**src/rtl/sap_control_seq.sv**
```systemverilog
// SAP 16-bit CPU sequencer: fetch/decode/operand-fetch/execute FSM that
// drives an external combinational ALU and a sync-read memory.
module sap_control_seq #(
  parameter logic [11:0] RESET_PC = 12'h000
) (
  input  logic        clk,
  input  logic        rst,
  output logic [11:0] mem_addr,
  input  logic [15:0] mem_rdata,
  output logic [15:0] mem_wdata,
  output logic        mem_we,
  output logic [15:0] alu_a,
  output logic [15:0] alu_b,
  output logic [3:0]  alu_op,
  input  logic [16:0] alu_res,
  input  logic [1:0]  alu_flag,
  output logic [15:0] out_data,
  output logic        out_valid,
  output logic        halted
);

  typedef enum logic [2:0] {
    FETCH, LOADIR, DECODE, OPRD, OPLD, EXEC, HALT
  } state_t;

  localparam logic [3:0] OP_NOP = 4'h0, OP_LDA = 4'h1, OP_STA = 4'h2,
                         OP_ADD = 4'h3, OP_SUB = 4'h4, OP_AND = 4'h5,
                         OP_OR  = 4'h6, OP_XOR = 4'h7, OP_INC = 4'h8,
                         OP_DEC = 4'h9, OP_NOT = 4'hA, OP_JMP = 4'hB,
                         OP_JZ  = 4'hC, OP_JV  = 4'hD, OP_OUT = 4'hE,
                         OP_HLT = 4'hF;

  state_t      state;
  logic [11:0] pc;
  logic [15:0] ir, acc, b;
  logic        z, v;
  logic [3:0]  opc;

  assign opc       = ir[15:12];
  assign mem_wdata = acc;
  assign alu_a     = acc;
  assign alu_b     = b;

  // Operand address only in OPRD and STA decode; PC otherwise. Write is
  // killed by reset in the same cycle so an abandoned STA never lands.
  always_comb begin
    mem_addr = pc;
    mem_we   = 1'b0;
    if (state == OPRD) mem_addr = ir[11:0];
    if (state == DECODE && opc == OP_STA) begin
      mem_addr = ir[11:0];
      mem_we   = ~rst;
    end
  end

  // ALU opcode is a pure decode of IR, held steady in every state.
  always_comb begin
    alu_op = 4'd0;
    case (opc)
      OP_ADD:  alu_op = 4'd0;
      OP_SUB:  alu_op = 4'd1;
      OP_INC:  alu_op = 4'd2;
      OP_DEC:  alu_op = 4'd3;
      OP_AND:  alu_op = 4'd4;
      OP_OR:   alu_op = 4'd5;
      OP_XOR:  alu_op = 4'd6;
      OP_NOT:  alu_op = 4'd7;
      default: alu_op = 4'd0;
    endcase
  end

  // Main sequencer: state, architectural registers and registered outputs.
  always_ff @(posedge clk) begin
    if (rst) begin
      state     <= FETCH;
      pc        <= RESET_PC;
      ir        <= 16'h0;
      acc       <= 16'h0;
      b         <= 16'h0;
      z         <= 1'b0;
      v         <= 1'b0;
      out_data  <= 16'h0;
      out_valid <= 1'b0;
      halted    <= 1'b0;
    end else begin
      out_valid <= 1'b0;
      case (state)
        FETCH: state <= LOADIR;
        LOADIR: begin
          ir    <= mem_rdata;
          pc    <= pc + 12'd1;
          state <= DECODE;
        end
        DECODE: begin
          state <= FETCH;
          case (opc)
            OP_LDA, OP_ADD, OP_SUB, OP_AND, OP_OR, OP_XOR: state <= OPRD;
            OP_INC, OP_DEC, OP_NOT: state <= EXEC;
            OP_JMP: pc <= ir[11:0];
            OP_JZ:  if (z) pc <= ir[11:0];
            OP_JV:  if (v) pc <= ir[11:0];
            OP_OUT: begin
              out_data  <= acc;
              out_valid <= 1'b1;
            end
            OP_HLT: begin
              state  <= HALT;
              halted <= 1'b1;
            end
            default: state <= FETCH;
          endcase
        end
        OPRD: state <= OPLD;
        OPLD: begin
          if (opc == OP_LDA) begin
            acc   <= mem_rdata;
            state <= FETCH;
          end else begin
            b     <= mem_rdata;
            state <= EXEC;
          end
        end
        EXEC: begin
          acc   <= alu_res[15:0];
          z     <= alu_flag[0];
          v     <= alu_flag[1];
          state <= FETCH;
        end
        HALT:    state <= HALT;
        default: state <= FETCH;
      endcase
    end
  end

endmodule

```
**config.mk**
```make
export PLATFORM = asap7
export DESIGN_NAME = sap_control_seq
export DESIGN_NICKNAME = d
export VERILOG_FILES = /design/src/rtl/sap_control_seq.sv
export SDC_FILE = /design/constraint.sdc
export NUM_CORES = 1
export LEC_CHECK = 0
export BUFFER_PORTS_ARGS = -buffer_cell BUFx2_ASAP7_75t_R
export CORE_MARGIN = 1
export CORE_UTILIZATION = 40
export CORNER = WC
export DETAILED_ROUTE_END_ITERATION = 8
export GPL_TIMING_DRIVEN = 1
export PLACE_DENSITY_LB_ADDON = 0.2
export SLEW_MARGIN = 25
export SYNTH_ARGS = -nofsm -noshare
export SYNTH_HDL_FRONTEND = slang
export SYNTH_SLANG_ARGS = --single-unit
export TNS_END_PERCENT = 50
```
**constraint.sdc**
```tcl
# times in ps, capacitances in fF
create_clock -name clk -period 380 [get_ports clk]
set_input_delay 0 -clock clk [delete_from_list [all_inputs] [get_ports clk]]
set_output_delay 0 -clock clk [all_outputs]
set_load 1 [all_outputs]
```
==> results.txt, run 1 <==
Residual DRC - 0
Yosys top cell area share - 34.9%
Worst Hold Class - in -> reg
nets - 784
Sink Count - 86
Yosys reg bits - 86
total die area - 237 sq um
vias in the first global route - 5280
Synth async-reset ratio - 0%
Clock Latency Late Sink - 95 ps
sequential power share - 45.4%
Die Y - 15.4 microns
Net Sw Power - 0.158 mW
Setup violations, final - 84
Worst R2R Start - ir[14]$_SDFFE_PP0P_
Root Driver - BUFx4
Critical Path End Type - primary output
worst rel slew slack - 63.5%
GRT Total Usage - 8.64%
drt wl/cell - 2.08 microns
P&R area growth vs syn - 22.9%
WP buf/inv - 2
Hold Slack - 5.17 ps
layout cell share with drive strength beyond 1 - 58.1%
Pwr Density - 6060 nW/um^2
Worst EP required - 380 ps
total congestion overflow - 0
R2R depth - 8
starting density of the core - 40.7%
Bufs on Longest Clock Path - 2
Top FF cell, synth - DFFHQNx1
hpwl dp - 1180 microns
Synth top cells by count - 109 x BUFx2, 86 x DFFHQNx1, 80 x INVx1
Sw Share - 29.6%
CP max-delay cell - DFFHQNx1
Setup crit start kind - flop
post-synth top area cell - DFFHQNx1
Avg Inst Size Synth - 0.116 sq um
Synth cell types - 40
DRT antenna net count - 0
crit path DAT - 446 ps
worst r2r dst - pc[8]$_SDFFE_PP0P_
n_diodes - 0
Placement Rows - 49
period utilisation layout - 117%
failing checks - setup timing
Cell Chain, Critical Path - AND2x4 -> AND3x2 -> OA211x2 -> BUFx6f -> AND2x2 -> AOI21x1 -> BUFx2
Pleak - 1330 nW
Synth area leaders - DFFHQNx1 35%, BUFx2 11%, OA211x2 11%
Max H-tree Level - 3
total number of yosys warnings - 1
first-pass detailed-route iteration total - 4
clock group share of total power - 24.8%
Max Clock Skew - 6.31 ps
Crit path max-delay family - simple AND/OR/NAND/NOR gates
Worst Setup Slack, final - -65.6 ps
final core area utilization - 50.0%
PortBufs - 117
status - complete, but fails checks
most frequent cell after synthesis - BUFx2
pin count of the biggest net entering global routing - 65
net count of the mapped netlist - 656
crit path to - mem_addr[10]
Cell Area, Synth - 71.8 sq um
final wirelength - 1770 microns
critical path class - reg -> out
max cap viols - 0
Reg clk slew, reported paths - 41 ps
worst slew pin tran - 117 ps
Setup crit start - ir[14]$_SDFFE_PP0P_
RSZ-0062 raised after global routing - true
Levels on crit path - 7
DR iter-0 viols - 115
P_int - 0.375 mW
Die W - 15.4 microns
largest stage delay on the critical path - 93 ps
TritonCTS clock tree - built
Vias - 5676
Comb pwr share - 29.8%
area of the core - 176 sq um
worst vdd rail ir drop - 1.86 mV
r2r setup slk - -48 ps
CTS buffer count - 9
Fmax - 2.24 GHz
Slew Limit Fails - 0
Post-Synthesis Cells - 619
RD Place Congestion - 0.543
Ports - 120
vias per cell - 6.68
final number of hold-violating endpoints - 0
first-pass GRT wire length - 2650 microns
critical path fanouts, max - 7
Seq/Total Area, Yosys - 34.9%
post-layout min period - 446 ps
==> per-layer routing <==
metal	vias up	global-route usage, %	routed length, microns
M1	2231	-	-
M5	0	3.41	76
M7	-	0	0
M3	324	17.5	877
M4	84	2.09	135
M2	3037	19.0	679
M6	0	0	0
==> cell type report <==
class	count	area, sq um
clock buffer	12	1.44
clock inverter	4	0.321
fill	977	88.2
inverter	81	3.67
multi-input combinational	322	35.0
sequential	86	25.1
tap	98	2.86
tie	1	0.0437
timing repair buffer	246	19.8
==> flip-flops by register name, indices dropped and copies added, names as in the netlist <==
signal / flops
z: 1
state: 3
pc: 12
out_data: 16
halted: 1
out_valid: 1
alu_op: 3
v: 1
ir: 16
alu_b: 16
alu_a: 16
==> worst min-delay path by stage <==
stage / from / cells past startpoint / to / slack, ps
floorplan: mem_rdata[0] / 2 / alu_b[0]$_SDFFE_PP0P_ / 56
CTS: alu_res[9] / 4 / alu_a[9]$_SDFFE_PP0P_ / 0.2
global placement: alu_flag[1] / 2 / v$_SDFFE_PP0P_ / 58
global route: alu_res[6] / 4 / alu_a[6]$_SDFFE_PP0P_ / 0.4
detailed placement: alu_flag[0] / 2 / z$_SDFFE_PP0P_ / 57
finish: alu_res[2] / 4 / alu_a[2]$_SDFFE_PP0P_ / 5
==> power groups by stage <==
| stage | sequential [mW] | clock (mW) | combinational, mW |
|---|---|---|---|
| after floorplan | 0.251 | 0 | 0.108 |
| after global placement | 0.254 | 0 | 0.127 |
| after detailed placement | 0.254 | 0 | 0.128 |
| after CTS | 0.243 | 0.135 | 0.145 |
| after global routing | 0.243 | 0.141 | 0.167 |
| final | 0.243 | 0.133 | 0.160 |
==> cell families (layout without fill, tap and decap cells) <==
logic type / count (synthesis) / in the layout / synth area share [%]
compound gates: 133 / 134 / 22.6
xor+xnor: 1 / 1 / 0.223
other cells: 1 / 1 / 0.0609
buf+inv: 213 / 343 / 19.3
simple gates: 185 / 187 / 22.9
flops: 86 / 86 / 34.9
==> per-stage QoR <==
| stage | power (mW) | cell area (sq um) | worst slack [ps] | std cells | setup TNS [ps] |
|---|---|---|---|---|---|
| after floorplan | 0.359 | 73.1 | -38.2 | 619 | -452 |
| after global placement | 0.381 | 78.2 | -22.5 | 755 | -312 |
| after detailed placement | 0.382 | 78.2 | -27.6 | 755 | -427 |
| after CTS | 0.523 | 85.0 | -67.8 | 832 | -1290 |
| after global routing | 0.551 | 88.3 | -83.6 | 850 | -3053 |
| final | 0.535 | 88.3 | -65.6 | 850 | -2315 |
==> worst min-delay path: cells and delay by family <==
family | cells | cell delay [ps]
buffers and inverters | 1 | 20
AO/OA/AOI/OAI | 1 | 33
AND/OR/NAND/NOR | 2 | 46
==> cell usage in the layout, fill, tap and decap left out, types with 9 or more instances in the layout <==
cell type | netlist | layout
OA21x2 | 13 | 13
AND2x4 | 0 | 15
AND3x1 | 15 | 12
NOR2x1 | 18 | 16
AOI21x1 | 9 | 9
AND2x2 | 49 | 34
INVx1 | 80 | 73
BUFx2 | 109 | 205
OA211x2 | 68 | 68
BUFx6f | 5 | 19
OR3x1 | 29 | 27
BUFx4 | 1 | 9
DFFHQNx1 | 86 | 86
NAND2x1 | 52 | 47
BUFx3 | 15 | 21
AO32x1 | 11 | 11
==> what timing repair did <==
item | 4_1_cts | 5_1_grt
gates cloned | 5 | 3
endpoints found under the hold margin | 43 | 8
endpoints found under the setup margin | 65 | 84
pin swaps | 11 | 32
setup buffers | 11 | 8
resized for setup | 18 | 51
hold buffers | 45 | 8
(Power assumes the default switching activity.)
==> run 2: changes to the inputs <==
- PLACE_DENSITY: not set -> 0.65
- PLACE_DENSITY_LB_ADDON: 0.2 -> not set
==> run 2 against run 1 <==
Net effect: hold slack got worse by 0.76 ps; the run still ends with setup timing unresolved; clock skew increased by 0.76 ps; total power increased by 4.0%; count of clock-buffer cells in the layout unchanged; sequential share of layout area decreased by 0.59 points; via count increased by 2.8%; core utilization increased by 1.1 points; routed wire length increased by 0.45%; critical path depth unchanged.
==> results.txt, run 2 (synthesis gave the netlist of run 1 again) <==
layout cell share with drive strength beyond 1 - 59.5%
total die area - 237 sq um
Bufs on Longest Clock Path - 2
critical path fanouts, max - 10
n_diodes - 0
critical path class - reg -> out
nets - 799
max cap viols - 0
Comb pwr share - 30.0%
Worst Hold Class - in -> reg
Setup crit start kind - flop
sequential power share - 43.5%
Vias - 5833
Die Y - 15.4 microns
Critical Path End Type - primary output
RSZ-0062 raised after global routing - true
TritonCTS clock tree - built
clock group share of total power - 26.5%
r2r setup slk - -43 ps
register area - 25.1 sq um
area of the core - 176 sq um
first-pass GRT wire length - 2650 microns
period utilisation layout - 117%
P_int - 0.390 mW
multi-input logic area - 34.5 sq um
Max Clock Skew - 7.07 ps
most common cell after layout, fill and taps aside - BUFx2
P&R area growth vs syn - 25.5%
Reg clk slew, reported paths - 43 ps
Residual DRC - 0
final wirelength - 1780 microns
worst vdd rail ir drop - 2.11 mV
CTS buffer count - 9
Layout fillers - 941
Power, Total - 0.557 mW
total congestion overflow - 0
Sw Share - 29.8%
Pwr Density - 6180 nW/um^2
Setup violations, final - 72
Placement Rows - 49
PortBufs - 117
vias per cell - 6.74
most frequent cells in the layout - 201 x BUFx2, 86 x DFFHQNx1, 74 x INVx1
setup TNS - -1892 ps
Clock Latency Late Sink - 97 ps
post-layout min period - 444 ps
Fmax - 2.25 GHz
starting density of the core - 40.7%
R2R depth - 8
DR iter-0 viols - 104
worst slew pin tran - 153 ps
Setup crit start - ir[12]$_SDFFE_PP0P_
Worst Setup Slack, final - -63.8 ps
vias in the first global route - 5322
RD Place Congestion - 0.594
pre-CTS setup slack - -10.9 ps
placed insts - 760
crit path DAT - 444 ps
Non-Filler Instances - 865
drt wl/cell - 2.05 microns
pin count of the biggest net entering global routing - 42
Sink Count - 86
first-pass detailed-route iteration total - 3
Die W - 15.4 microns
status - complete, but fails checks
GRT Total Usage - 8.71%
HP Start - alu_res[5]
Worst EP required - 380 ps
DRT antenna net count - 0
worst rel slew slack - 52.2%
Net Sw Power - 0.166 mW
Pleak - 1390 nW
Max H-tree Level - 3
Hold Path Depth - 4
Slew Limit Fails - 0
hpwl dp - 1230 microns
failing checks - setup timing
Root Driver - BUFx4
Worst R2R Start - ir[14]$_SDFFE_PP0P_
final number of hold-violating endpoints - 0
Ports - 120
-- run 2: cell types whose count changed in the layout (fill, tap and decap cells not counted), moves of 3 or more --
cell     previous run  this run
AND2x2             34        45
AND2x4             15         4
BUFx3              21        30
BUFx6f             19        27
BUFx2             205       201
NAND2x1            47        43
NAND2x2             7        11
BUFx4f              1         4
INVx3               4         1
-- run 2: layout make-up --
cell class | instances | area share (%)
clock buffer | 12 | 1.76
sequential | 86 | 27.8
tie | 1 | 0.0485
inverter | 81 | 4.09
clock inverter | 4 | 0.469
timing repair buffer | 262 | 24.4
tap | 98 | 3.17
multi-input combinational | 321 | 38.3
-- run 2: final timing paths --
kind                                                to
worst max-delay path                       mem_addr[5]
worst min register to register     halted$_SDFFE_PP0P_
worst max register to register  alu_b[12]$_SDFFE_PP0P_
worst min-delay path             alu_a[5]$_SDFFE_PP0P_
-- run 2: critical path, stage by stage, from the launching register on --
cell and delay, ps:
DFFHQNx1 88, BUFx3 37, AND3x2 49, OA211x2 52
BUFx6f 36, AND2x2 34, AOI21x1 13, BUFx3 34
-- run 2: timing repair --
action                                 CTS  global route
endpoints found under the hold margin   43             6
pin swaps                               10            26
hold buffers                            49             6
setup buffers                           14            15
setup endpoints to repair               64            80
gates cloned                             3             5
gates resized for setup                 29            57
-- run 2: power groups by stage --
stage | logic, mW | clock network [mW] | registers [mW]
after floorplan | 0.108 | 0 | 0.251
after global placement | 0.130 | 0 | 0.252
after detailed placement | 0.132 | 0 | 0.253
final | 0.167 | 0.148 | 0.242
after CTS | 0.150 | 0.148 | 0.242
after global routing | 0.174 | 0.155 | 0.243
-- run 2: routing by layer --
layer / up-vias / track usage (%) / wire length, microns
M7: - / 0 / 0
M4: 87 / 2.53 / 152
M1: 2257 / - / -
M3: 352 / 18.1 / 878
M6: 0 / 0 / 0
M2: 3137 / 18.3 / 666
M5: 0 / 3.35 / 80
-- run 2: metrics by stage --
stage	instance area [sq um]	util, %	hold slack (ps)
final	90.1	51.1	4.41
after global routing	90.1	51.1	0.347
after CTS	86.4	49.0	0.0187
after detailed placement	78.7	44.6	57.8
after global placement	78.7	44.6	56.6
after floorplan	73.1	-	55.7
